## config.mk

```make
export PLATFORM = asap7
export DESIGN_NAME = exec_alu_mc_flat
export DESIGN_NICKNAME = d
export VERILOG_FILES = /design/src/rtl/exec_alu_mc_if.sv /design/src/rtl/exec_alu_mc.sv /design/src/flat_wrapper.sv
export SDC_FILE = /design/constraint.sdc
export NUM_CORES = 2
export LEC_CHECK = 0
export BUFFER_PORTS_ARGS = -buffer_cell BUFx2_ASAP7_75t_R
export CAP_MARGIN = 20
export CORE_MARGIN = 2.5
export CORE_UTILIZATION = 60
export CORNER = TC
export DETAILED_ROUTE_END_ITERATION = 16
export GPL_TIMING_DRIVEN = 0
export HOLD_SLACK_MARGIN = 5.0
export PLACE_DENSITY_LB_ADDON = 0.12
export SYNTH_ARGS = -nofsm -noshare
export SYNTH_HDL_FRONTEND = slang
export SYNTH_SLANG_ARGS = --single-unit
```

## constraint.sdc

```tcl
# times in ps, capacitances in fF
create_clock -name clk -period 2280 [get_ports clk]
set_clock_uncertainty 5 [all_clocks]
set_input_delay 228 -clock clk [delete_from_list [all_inputs] [get_ports clk]]
set_output_delay 228 -clock clk [all_outputs]
set_load 5 [all_outputs]
```

## src/rtl/exec_alu_mc_if.sv

```systemverilog
// exec_alu_mc_if
//   Operation/result bundle between register-read, the execute unit and
//   memory/writeback.
//   master : the producer/consumer side (drives operations, takes results)
//   slave  : the execute unit
//   Signals: flushIn, inValid/inReady, aluOpIn, operand1In, operand2In,
//            immIn, useImmIn, outValid/outReady, resultOut, resultHiOut,
//            resultHiValidOut, resultWriteOut, flagsOut {CF,ZF,SF,OF},
//            killOut, busyOut.
interface exec_alu_mc_if #(
  parameter int WIDTH = 64
);
  logic             flushIn;
  logic             inValid;
  logic             inReady;
  logic [3:0]       aluOpIn;
  logic [WIDTH-1:0] operand1In;
  logic [WIDTH-1:0] operand2In;
  logic [WIDTH-1:0] immIn;
  logic             useImmIn;
  logic             outValid;
  logic             outReady;
  logic [WIDTH-1:0] resultOut;
  logic [WIDTH-1:0] resultHiOut;
  logic             resultHiValidOut;
  logic             resultWriteOut;
  logic [3:0]       flagsOut;
  logic             killOut;
  logic             busyOut;

  modport master (
    output flushIn, inValid, aluOpIn, operand1In, operand2In, immIn, useImmIn, outReady,
    input  inReady, outValid, resultOut, resultHiOut, resultHiValidOut, resultWriteOut,
           flagsOut, killOut, busyOut
  );

  modport slave (
    input  flushIn, inValid, aluOpIn, operand1In, operand2In, immIn, useImmIn, outReady,
    output inReady, outValid, resultOut, resultHiOut, resultHiValidOut, resultWriteOut,
           flagsOut, killOut, busyOut
  );
endinterface

```

## src/rtl/exec_alu_mc.sv

```systemverilog
// exec_alu_mc
//   Multi-cycle integer execute unit. Single-cycle ALU ops load the output
//   register on the accepting edge; MUL/IMUL run an iterative shift-add
//   multiplier retiring MUL_STEP bits per cycle and produce a double-width
//   product. An architectural flags register {CF,ZF,SF,OF} is updated
//   whenever the output register is loaded.
//   Ports: clk, reset (synchronous, active-high), bus (exec_alu_mc_if.slave).
//   Parameters: WIDTH (even, >= 8), MUL_STEP (divides WIDTH).
module exec_alu_mc #(
  parameter int WIDTH    = 64,
  parameter int MUL_STEP = 1
) (
  input logic          clk,
  input logic          reset,
  exec_alu_mc_if.slave bus
);

  localparam int STEPS = WIDTH / MUL_STEP;
  localparam int CNT_W = $clog2(STEPS + 1);
  localparam int MSB   = WIDTH - 1;

  localparam logic [3:0] OP_MOV  = 4'd0,  OP_ADD = 4'd1,  OP_ADC = 4'd2,  OP_SUB = 4'd3;
  localparam logic [3:0] OP_SBB  = 4'd4,  OP_CMP = 4'd5,  OP_AND = 4'd6,  OP_OR  = 4'd7;
  localparam logic [3:0] OP_XOR  = 4'd8,  OP_NOT = 4'd9,  OP_NEG = 4'd10, OP_INC = 4'd11;
  localparam logic [3:0] OP_DEC  = 4'd12, OP_MUL = 4'd13, OP_IMUL = 4'd14, OP_KILL = 4'd15;

  typedef enum logic [1:0] {S_IDLE, S_MUL, S_HOLD} state_t;

  state_t             r_state;
  logic [CNT_W-1:0]   r_cnt;
  logic [2*WIDTH-1:0] r_mcand;
  logic [2*WIDTH-1:0] r_acc;
  logic [WIDTH-1:0]   r_mplier;
  logic               r_neg;
  logic               r_signed;

  logic               r_out_valid;
  logic [WIDTH-1:0]   r_result;
  logic [WIDTH-1:0]   r_result_hi;
  logic               r_hi_valid;
  logic               r_write;
  logic               r_kill;
  logic [3:0]         r_flags;

  logic [WIDTH-1:0]   w_a, w_b, w_a_mag, w_b_mag;
  logic [WIDTH-1:0]   w_min, w_max;
  logic               w_in_ready, w_accept, w_out_free, w_is_mul, w_is_imul;
  logic [WIDTH:0]     w_add, w_sub;
  logic               w_add_of, w_sub_of;
  logic [WIDTH-1:0]   w_res;
  logic               w_cf, w_of, w_set_flags, w_write, w_kill;
  logic [3:0]         w_flags;
  logic [2*WIDTH-1:0] w_pp [MUL_STEP];
  logic [2*WIDTH-1:0] w_pp_sum;
  logic [2*WIDTH-1:0] w_prod;
  logic [WIDTH-1:0]   w_prod_hi, w_prod_lo;
  logic               w_mul_ovf;

  assign w_a   = bus.operand1In;
  assign w_b   = bus.useImmIn ? bus.immIn : bus.operand2In;
  assign w_min = {1'b1, {(WIDTH-1){1'b0}}};
  assign w_max = ~w_min;

  assign w_out_free = !r_out_valid || bus.outReady;
  assign w_in_ready = (r_state == S_IDLE) && w_out_free && !bus.flushIn;
  assign w_accept   = bus.inValid && w_in_ready;
  assign w_is_mul   = (bus.aluOpIn == OP_MUL) || (bus.aluOpIn == OP_IMUL);
  assign w_is_imul  = (bus.aluOpIn == OP_IMUL);

  // Carry-in is the architectural CF only for the with-carry variants.
  assign w_add    = {1'b0, w_a} + {1'b0, w_b}
                  + (WIDTH+1)'((bus.aluOpIn == OP_ADC) && r_flags[3]);
  assign w_sub    = {1'b0, w_a} - {1'b0, w_b}
                  - (WIDTH+1)'((bus.aluOpIn == OP_SBB) && r_flags[3]);
  assign w_add_of = (w_a[MSB] == w_b[MSB]) && (w_add[MSB] != w_a[MSB]);
  assign w_sub_of = (w_a[MSB] != w_b[MSB]) && (w_sub[MSB] != w_a[MSB]);

  always_comb begin
    w_res       = '0;
    w_write     = 1'b1;
    w_kill      = 1'b0;
    w_cf        = r_flags[3];
    w_of        = r_flags[0];
    w_set_flags = 1'b1;
    case (bus.aluOpIn)
      OP_MOV: begin
        w_res       = w_b;
        w_set_flags = 1'b0;
      end
      OP_ADD, OP_ADC: begin
        w_res = w_add[MSB:0];
        w_cf  = w_add[WIDTH];
        w_of  = w_add_of;
      end
      OP_SUB, OP_SBB, OP_CMP: begin
        w_res   = w_sub[MSB:0];
        w_cf    = w_sub[WIDTH];
        w_of    = w_sub_of;
        w_write = (bus.aluOpIn != OP_CMP);
      end
      OP_AND, OP_OR, OP_XOR: begin
        w_res = (bus.aluOpIn == OP_AND) ? (w_a & w_b) :
                (bus.aluOpIn == OP_OR)  ? (w_a | w_b) : (w_a ^ w_b);
        w_cf  = 1'b0;
        w_of  = 1'b0;
      end
      OP_NOT: begin
        w_res       = ~w_a;
        w_set_flags = 1'b0;
      end
      OP_NEG: begin
        w_res = '0 - w_a;
        w_cf  = |w_a;
        w_of  = (w_a == w_min);
      end
      OP_INC: begin
        w_res = w_a + WIDTH'(1);
        w_of  = (w_a == w_max);
      end
      OP_DEC: begin
        w_res = w_a - WIDTH'(1);
        w_of  = (w_a == w_min);
      end
      OP_KILL: begin
        w_write     = 1'b0;
        w_kill      = 1'b1;
        w_set_flags = 1'b0;
      end
      default: w_set_flags = 1'b0;
    endcase
    w_flags = w_set_flags ? {w_cf, (w_res == '0), w_res[MSB], w_of} : r_flags;
  end

  // IMUL works on magnitudes; the sign is reapplied to the full product.
  assign w_a_mag = (w_is_imul && w_a[MSB]) ? ('0 - w_a) : w_a;
  assign w_b_mag = (w_is_imul && w_b[MSB]) ? ('0 - w_b) : w_b;

  genvar gi;
  generate
    for (gi = 0; gi < MUL_STEP; gi++) begin : g_pp
      assign w_pp[gi] = r_mplier[gi] ? (r_mcand << gi) : '0;
    end
  endgenerate

  always_comb begin
    w_pp_sum = '0;
    for (int j = 0; j < MUL_STEP; j++) begin
      w_pp_sum = w_pp_sum + w_pp[j];
    end
  end

  assign w_prod    = r_neg ? ('0 - r_acc) : r_acc;
  assign w_prod_hi = w_prod[2*WIDTH-1:WIDTH];
  assign w_prod_lo = w_prod[MSB:0];
  assign w_mul_ovf = r_signed ? (w_prod_hi != {WIDTH{w_prod_lo[MSB]}}) : (|w_prod_hi);

  always_ff @(posedge clk) begin
    if (reset) begin
      r_state     <= S_IDLE;
      r_cnt       <= '0;
      r_mcand     <= '0;
      r_acc       <= '0;
      r_mplier    <= '0;
      r_neg       <= 1'b0;
      r_signed    <= 1'b0;
      r_out_valid <= 1'b0;
      r_result    <= '0;
      r_result_hi <= '0;
      r_hi_valid  <= 1'b0;
      r_write     <= 1'b0;
      r_kill      <= 1'b0;
      r_flags     <= '0;
    end else if (bus.flushIn) begin
      // Abort: the in-flight product and pending beat are dropped, flags kept.
      r_state     <= S_IDLE;
      r_out_valid <= 1'b0;
      r_cnt       <= '0;
    end else begin
      // Drain; a load below on the same edge takes precedence.
      if (r_out_valid && bus.outReady) r_out_valid <= 1'b0;
      case (r_state)
        S_IDLE: begin
          if (w_accept) begin
            if (w_is_mul) begin
              r_mcand  <= {{WIDTH{1'b0}}, w_a_mag};
              r_mplier <= w_b_mag;
              r_acc    <= '0;
              r_neg    <= w_is_imul && (w_a[MSB] ^ w_b[MSB]);
              r_signed <= w_is_imul;
              r_cnt    <= CNT_W'(STEPS);
              r_state  <= S_MUL;
            end else begin
              r_out_valid <= 1'b1;
              r_result    <= w_res;
              r_result_hi <= '0;
              r_hi_valid  <= 1'b0;
              r_write     <= w_write;
              r_kill      <= w_kill;
              r_flags     <= w_flags;
            end
          end
        end
        S_MUL, S_HOLD: begin
          if (r_state == S_MUL && r_cnt != '0) begin
            r_acc    <= r_acc + w_pp_sum;
            r_mcand  <= r_mcand << MUL_STEP;
            r_mplier <= r_mplier >> MUL_STEP;
            r_cnt    <= r_cnt - CNT_W'(1);
          end else if (w_out_free) begin
            r_out_valid <= 1'b1;
            r_result    <= w_prod_lo;
            r_result_hi <= w_prod_hi;
            r_hi_valid  <= 1'b1;
            r_write     <= 1'b1;
            r_kill      <= 1'b0;
            r_flags     <= {w_mul_ovf, (w_prod_lo == '0), w_prod_lo[MSB], w_mul_ovf};
            r_state     <= S_IDLE;
          end else begin
            // Product parked in r_acc/r_neg until the output register frees.
            r_state <= S_HOLD;
          end
        end
        default: r_state <= S_IDLE;
      endcase
    end
  end

  assign bus.inReady          = w_in_ready;
  assign bus.outValid         = r_out_valid;
  assign bus.resultOut        = r_result;
  assign bus.resultHiOut      = r_result_hi;
  assign bus.resultHiValidOut = r_hi_valid;
  assign bus.resultWriteOut   = r_write;
  assign bus.flagsOut         = r_flags;
  assign bus.killOut          = r_kill;
  assign bus.busyOut          = (r_state != S_IDLE);

endmodule

```

## src/flat_wrapper.sv

```systemverilog
// flat-port wrapper written by rule: the top's interface ports become plain ports
module exec_alu_mc_flat 
#(
  parameter int WIDTH    = 64,
  parameter int MUL_STEP = 1
)
  (clk, reset, bus_flushIn, bus_inValid, bus_aluOpIn, bus_operand1In, bus_operand2In, bus_immIn, bus_useImmIn, bus_outReady, bus_inReady, bus_outValid, bus_resultOut, bus_resultHiOut, bus_resultHiValidOut, bus_resultWriteOut, bus_flagsOut, bus_killOut, bus_busyOut);
  exec_alu_mc_if #(.WIDTH(WIDTH)) bus_i ();
  input logic clk;
  input logic reset;
  input wire logic [$bits(bus_i.flushIn)-1:0] bus_flushIn;
  input wire logic [$bits(bus_i.inValid)-1:0] bus_inValid;
  input wire logic [$bits(bus_i.aluOpIn)-1:0] bus_aluOpIn;
  input wire logic [$bits(bus_i.operand1In)-1:0] bus_operand1In;
  input wire logic [$bits(bus_i.operand2In)-1:0] bus_operand2In;
  input wire logic [$bits(bus_i.immIn)-1:0] bus_immIn;
  input wire logic [$bits(bus_i.useImmIn)-1:0] bus_useImmIn;
  input wire logic [$bits(bus_i.outReady)-1:0] bus_outReady;
  output wire logic [$bits(bus_i.inReady)-1:0] bus_inReady;
  output wire logic [$bits(bus_i.outValid)-1:0] bus_outValid;
  output wire logic [$bits(bus_i.resultOut)-1:0] bus_resultOut;
  output wire logic [$bits(bus_i.resultHiOut)-1:0] bus_resultHiOut;
  output wire logic [$bits(bus_i.resultHiValidOut)-1:0] bus_resultHiValidOut;
  output wire logic [$bits(bus_i.resultWriteOut)-1:0] bus_resultWriteOut;
  output wire logic [$bits(bus_i.flagsOut)-1:0] bus_flagsOut;
  output wire logic [$bits(bus_i.killOut)-1:0] bus_killOut;
  output wire logic [$bits(bus_i.busyOut)-1:0] bus_busyOut;
  assign bus_i.flushIn = bus_flushIn;
  assign bus_i.inValid = bus_inValid;
  assign bus_i.aluOpIn = bus_aluOpIn;
  assign bus_i.operand1In = bus_operand1In;
  assign bus_i.operand2In = bus_operand2In;
  assign bus_i.immIn = bus_immIn;
  assign bus_i.useImmIn = bus_useImmIn;
  assign bus_i.outReady = bus_outReady;
  assign bus_inReady = bus_i.inReady;
  assign bus_outValid = bus_i.outValid;
  assign bus_resultOut = bus_i.resultOut;
  assign bus_resultHiOut = bus_i.resultHiOut;
  assign bus_resultHiValidOut = bus_i.resultHiValidOut;
  assign bus_resultWriteOut = bus_i.resultWriteOut;
  assign bus_flagsOut = bus_i.flagsOut;
  assign bus_killOut = bus_i.killOut;
  assign bus_busyOut = bus_i.busyOut;
  exec_alu_mc #(.WIDTH(WIDTH), .MUL_STEP(MUL_STEP)) u_core (.clk(clk), .reset(reset), .bus(bus_i));
endmodule
```

Word-level counts from Yosys, hierarchy flattened
Cells that the tools add are included.
{"block": "totals", "in_bits": 202, "output_inout_bits": 138, "regBits": 467, "elab_cells": 177}
{"block": "op_classes", "add_sub_neg": 11, "n_reduce_logical": 40, "muxes": 70, "n_eq_ne": 34, "bitwise": 6}
{"operator": "128-bit two-way mux", "count": 8}
{"operator": "64-bit two-way mux", "count": 16}
{"operator": "128-bit one-hot mux with 2 select lines", "count": 2}
{"operator": "64-bit one-hot mux with 8 select lines", "count": 1}
{"operator": "64-bit one-hot mux with 2 select lines", "count": 3}
{"operator": "128-bit adder", "count": 1}
{"operator": "64-bit logical NOT", "count": 2}
{"operator": "64-bit OR reduction", "count": 2}
{"operator": "1-bit by 128-bit subtractor with 128-bit output (first input constant)", "count": 1}
{"operator": "1-bit by 64-bit subtractor with 64-bit output (first input constant)", "count": 2}
{"operator": "64-bit by 64-bit adder with 65-bit output", "count": 1}
{"operator": "65-bit by 1-bit adder with 65-bit output", "count": 1}
{"operator": "64-bit by 64-bit subtractor with 65-bit output", "count": 1}
{"operator": "65-bit by 1-bit subtractor with 65-bit output", "count": 1}
{"operator": "64-bit by 1-bit adder with 64-bit output (second input constant)", "count": 1}
{"operator": "64-bit AND", "count": 1}
{"operator": "64-bit by 63-bit == test with 1-bit output (second input constant)", "count": 1}
{"operator": "64-bit == test (second input constant)", "count": 1}
{"operator": "64-bit inequality test", "count": 1}
{"operator": "64-bit inverter", "count": 1}
{"operator": "64-bit OR", "count": 1}
{"operator": "64-bit by 1-bit subtractor with 64-bit output (second input constant)", "count": 1}
{"operator": "64-bit XOR", "count": 1}
{"operator": "4-bit == test (second input constant)", "count": 8}
{"operator": "other kinds (41)", "count": 102}

Depth between registers and ports, before layout
{"block": "logic_depth", "word_depth": 10, "mapped_depth": 26, "mapped_depth_nobuf": 20}

Least setup slack after synthesis
No wires, ideal clock.
{"block": "synth_path", "path_kind": "input to register", "startpoint": "in bus_aluOpIn[1]", "endpoint": "reg u_core.r_flags[2], in the netlist u_core.bus.flagsOut[2]", "required_time_ps": 2253.6, "setup_slack_ps": 1160.2, "arrival_time_ps": 1093.5, "n_path_buf": 6, "stages": 25, "path_cell_list": "BUFx2 NOR2x1 AND2x2 INVx1 BUFx2 BUFx2 BUFx2 BUFx2 BUFx2 FAx1 OR2x2 OA211x2 OA22x2 OA211x2 OR4x1 AO31x2 AO31x2 OR5x1 OR5x1 OR5x1 OR5x1 OR4x1 OR5x1 OR5x1 OAI22x1"}
{"block": "synth_between", "elab_chain_len": 9}
{"element": "from (decl)", "line": "flat_wrapper.sv:13", "text": "input wire logic [$bits(bus_i.aluOpIn)-1:0] bus_aluOpIn;"}
{"element": "4-bit by 3-bit == test with 1-bit output, or another cell as far along", "line": "exec_alu_mc.sv:74, exec_alu_mc.sv:85"}
{"element": "1-bit logical AND, or another cell as far along", "line": "exec_alu_mc.sv:74", "text": "- (WIDTH+1)'((bus.aluOpIn == OP_SBB) && r_flags[3]);"}
{"element": "65-bit by 1-bit subtractor with 65-bit output, or another cell as far along", "line": "exec_alu_mc.sv:74"}
{"element": "64-bit one-hot mux with 8 select lines", "line": "exec_alu_mc.sv:85", "text": "case (bus.aluOpIn)"}
{"element": "64-bit logical NOT", "line": "exec_alu_mc.sv:131", "text": "w_flags = w_set_flags ? {w_cf, (w_res == '0), w_res[MSB], w_of} : r_flags;"}
{"element": "4-bit two-way mux", "line": "exec_alu_mc.sv:131"}
{"element": "4-bit two-way mux", "line": "exec_alu_mc.sv:184", "text": "if (w_is_mul) begin"}
{"element": "4-bit two-way mux", "line": "exec_alu_mc.sv:183", "text": "if (w_accept) begin"}
{"element": "4-bit one-hot mux with 2 select lines", "line": "exec_alu_mc.sv:181", "text": "case (r_state)"}
{"element": "to (signal assigned)", "line": "exec_alu_mc.sv:199", "text": "r_flags <= w_flags;"}
{"element": "to (signal assigned)", "line": "exec_alu_mc.sv:216", "text": "r_flags <= {w_mul_ovf, (w_prod_lo == '0), w_prod_lo[MSB], w_mul_ovf};"}
{"element": "to (decl)", "line": "exec_alu_mc.sv:43", "text": "logic [3:0] r_flags;"}
Parallel ways exist; a longest one is shown, timed or not. The select of a mux whose other input is x is not followed.
A chain may end at the register's enable or synchronous reset.

Final worst setup path
{"block": "layout_path", "startpoint": "in bus_aluOpIn[3]", "endpoint": "reg u_core.r_flags[2], in the netlist u_core.bus.flagsOut[2]"}
The elaborated chain is that of the path after synthesis.

==> flow_summary.yaml <==
worst_hold_path:
  whs_endpoint: "u_core.r_mplier[63]"
  hold_start: "u_core.r_mplier[63]"
  worstHoldPathCells: 1
  timing.hold.worst.class: "reg2reg"
timing:
  post-route-period-util_pct: 54.8
  shortest_clock_period_the_worst_path_allows_after_layout_ps: 1250
  fin_setup_tns_ps: 0
  finalHoldViolations: 0
  timing_worst_slew_pin_value_ps: 160
  setup_viol: 0
  maximum_clock_frequency_mhz: 800
  relSlewSlack_pct: 49.9
  unrepaired_setup_endpoints_after_global_routing: "false"
  finalMaxSlewViolations: 0
  final_critical_path_setup_slack_ps: 1030
power_and_ir_drop:
  cellPowerDensity_mw_per_mm2: 780
  ir_drop_v: 0.000501
  power_leakage_nw: 1020
  total_power_uw: 802
yosys:
  yosys.area.top_type: "DFFHQNx1"
  synthCells: 8738
  synth_area_um2: 982
  post_synth.cell_area_avg_um2: 0.112
  dominantRegCellSynth: "DFFHQNx1"
  synth.yosys.seq_area_share_pct: 13.9
  yosys-top-cells-area: "DFFHQNx1 (14%), XNOR2x2 (11%), AO21x1 (9.0%)"
  ys.warnings.count: 1
  synthesized_net_count: 8945
  share_of_synthesized_registers_carrying_an_async_set_or_reset_pct: 0
  synth_seq_cells: 467
  ys_types: 45
  yosys_top_cell_area_share_pct: 13.9
setup_path:
  worstSetupEndpointType: "flip-flop"
  worst_setup_path_start_kind: "primary input"
  worstPathRequired_ps: 2361
  worstReg2RegEnd: "u_core.r_acc[114]"
  arrival_ps: 1331
  reg_to_reg_startpoint: "u_core.r_mplier[0]"
  cp_max_fo: 10
  criticalPathCategory: "in2reg"
  worst_reg_to_reg_path_cell_count: 19
  setup.reg_to_reg.worst_slack_ps: 1341
route:
  wirelength_um: 38700
  remaining_drc_errors: 0
  drt.antenna.violating_nets: 0
  ratio_of_routed_vias_to_standard_cells: 9.97
  initialDrtViolationCount: 2700
  route.vias.total: 94400
  drt_pass1_iterations: 6
  detail_route.wl_per_cell_um: 4.09
cells_and_area:
  most_frequent_standard_cell_in_the_layout_excluding_fill_and_tap_cells: "BUFx2"
  design.final.nets: 9282
  layout_common_cells: "BUFx2 (1028), AO21x1 (1012), AND2x2 (820), XNOR2x2 (655), INVx1 (512)"
  diodes: 0
  finalInstanceArea_mm2: 0.00103
  fillers: 9376
  layout-area-overhead-vs-synth_pct: 4.66
  final_layout_size_suffix_gt1_share_pct: 44.6
place:
  dp_slack_ps: 963
  gp_routability_congestion: 0.756
  port_buffers: 310
  detailed_place_hpwl_um: 32200
  dpl_cell_area_mm2: 0.00102
global_route:
  global_route_wire_length_before_repair_um: 51900
  grt_pass1_vias: 79000
  grt_use_total_pct: 21.1
  grt_max_degree: 27
  globalRouteOverflowTotal: 0
clock_tree:
  tritoncts: "done"
  total_cts_buffers: 25
  worstSkewPairLatency_ps: 113
  cts_root_buf: "BUFx8"
  h_tree_depth: 1
  cts_resized: 0
  postCtsSetupBuffers: 0
  clock-sinks: 467
  clk_pin_slew_ps: 22
  cts-root-to-sink-buffers: 3
  holdBufCountCts: 0
die:
  initial_core_util_pct: 60.4
  die-area_mm2: 0.00207
  fp-row-count: 149
  floorplan.io_pins: 340
  floorplan.die.width_um: 45.4
  fp.coreArea_mm2: 0.00162
  fp.dieH_um: 45.4
run_status:
  status: "complete, no violations"
run:
  maxCapViolations: 0
[sequential cells by signal, indices dropped and copies added, names as in the netlist, 2 cells and up]
name	count
u_core.bus.flagsOut	4
u_core.bus.resultHiOut	64
u_core.bus.resultOut	64
u_core.r_acc	128
u_core.r_cnt	7
u_core.r_mcand	128
u_core.r_mplier	64
u_core.r_state	2
[layer usage]
metal  GRT usage (%)  share of wire [%]  wire length (um)
M6                 0               0.18                70
M4              8.87                 17              6520
M3              43.1                 47             18100
M2              40.2                 28             10700
M7             0.396               0.24                92
M5              10.3                8.4              3240
[power by group]
group          total, mW  leakage [nW]  switching (mW)  internal [mW]
logic              0.358           904           0.201          0.156
clock network      0.193          17.2          0.0969         0.0960
registers          0.251           103         0.00317          0.247
[worst max-delay path: stages]
cell and delay [ps]:
BUFx2 25, AND2x2 28, AND2x2 33, INVx1 53, BUFx2 56, BUFx2 50, BUFx2 52, BUFx2 55
BUFx2 63, FAx1 60, OR2x2 44, OA211x2 33, OA22x2 34, OA211x2 40, OR4x1 47, AO31x2 26
AO31x2 25, OR5x1 39, OR5x1 50, OR5x1 60, OR5x1 54, OR4x1 40, OR5x1 46, OR5x1 53
OAI22x1 17
[Yosys cell counts, drive strengths merged, types with 18 or more instances]
library cell / number
AO21: 1012
AND2: 820
BUF: 728
XNOR2: 657
INV: 513
OA21: 490
DFFHQN: 467
NOR2: 452
NAND2: 404
OR3: 385
AND3: 339
OR2: 306
AOI21: 264
OA211: 226
AO221: 190
AND4: 185
OAI21: 168
MAJ: 150
OR4: 148
XOR2: 137
OAI22: 96
AOI211: 81
AO22: 80
AO32: 77
OA222: 72
AOI22: 46
AND5: 45
AO211: 34
OR5: 33
OA22: 28
OA31: 25
AO31: 20
NAND3: 18
[cell families after synthesis]
logic type / after synthesis / share of synthesized area (%)
flops: 467 / 13.9
buf+inv: 1241 / 7.73
compound gates: 2933 / 34.3
simple gates: 3148 / 29.0
xor+xnor: 794 / 13.0
fa+ha+maj: 155 / 2.11
[per-stage QoR]
step	instances	hold slack, ps	util [%]
detailed placement	9421	47.3	62.5
floorplan	8738	44.4	-
global route	9467	48.8	63.2
finish	9467	47.8	63.2
CTS	9467	47.7	63.2
global placement	9421	46.7	62.5
[worst max path at each step]
stage | start | to | slack, ps | cells after the start
after global routing | bus_aluOpIn[1] | u_core.bus.flagsOut[2] | 1033 | 25
after detailed placement | bus_aluOpIn[3] | u_core.bus.flagsOut[2] | 963 | 25
after CTS | bus_aluOpIn[3] | u_core.bus.flagsOut[2] | 1072 | 25
after global placement | bus_aluOpIn[3] | u_core.bus.flagsOut[2] | 958 | 25
after floorplan | bus_aluOpIn[1] | u_core.bus.flagsOut[2] | 1160 | 25
final | bus_aluOpIn[3] | u_core.bus.flagsOut[2] | 1030 | 25
[cell type report]
class / instances / area (um2) / area share, %
Buffer: 728 / 53.5 / 5.20
Clock buffer: 36 / 9.96 / 0.969
Clock inverter: 10 / 2.29 / 0.223
Inverter: 513 / 22.5 / 2.19
Multi-Input combinational cell: 7030 / 770 / 74.9
Sequential cell: 467 / 136 / 13.3
Tap cell: 373 / 10.9 / 1.06
Timing Repair Buffer: 310 / 22.6 / 2.20
Power figures use the tool's default switching activity.
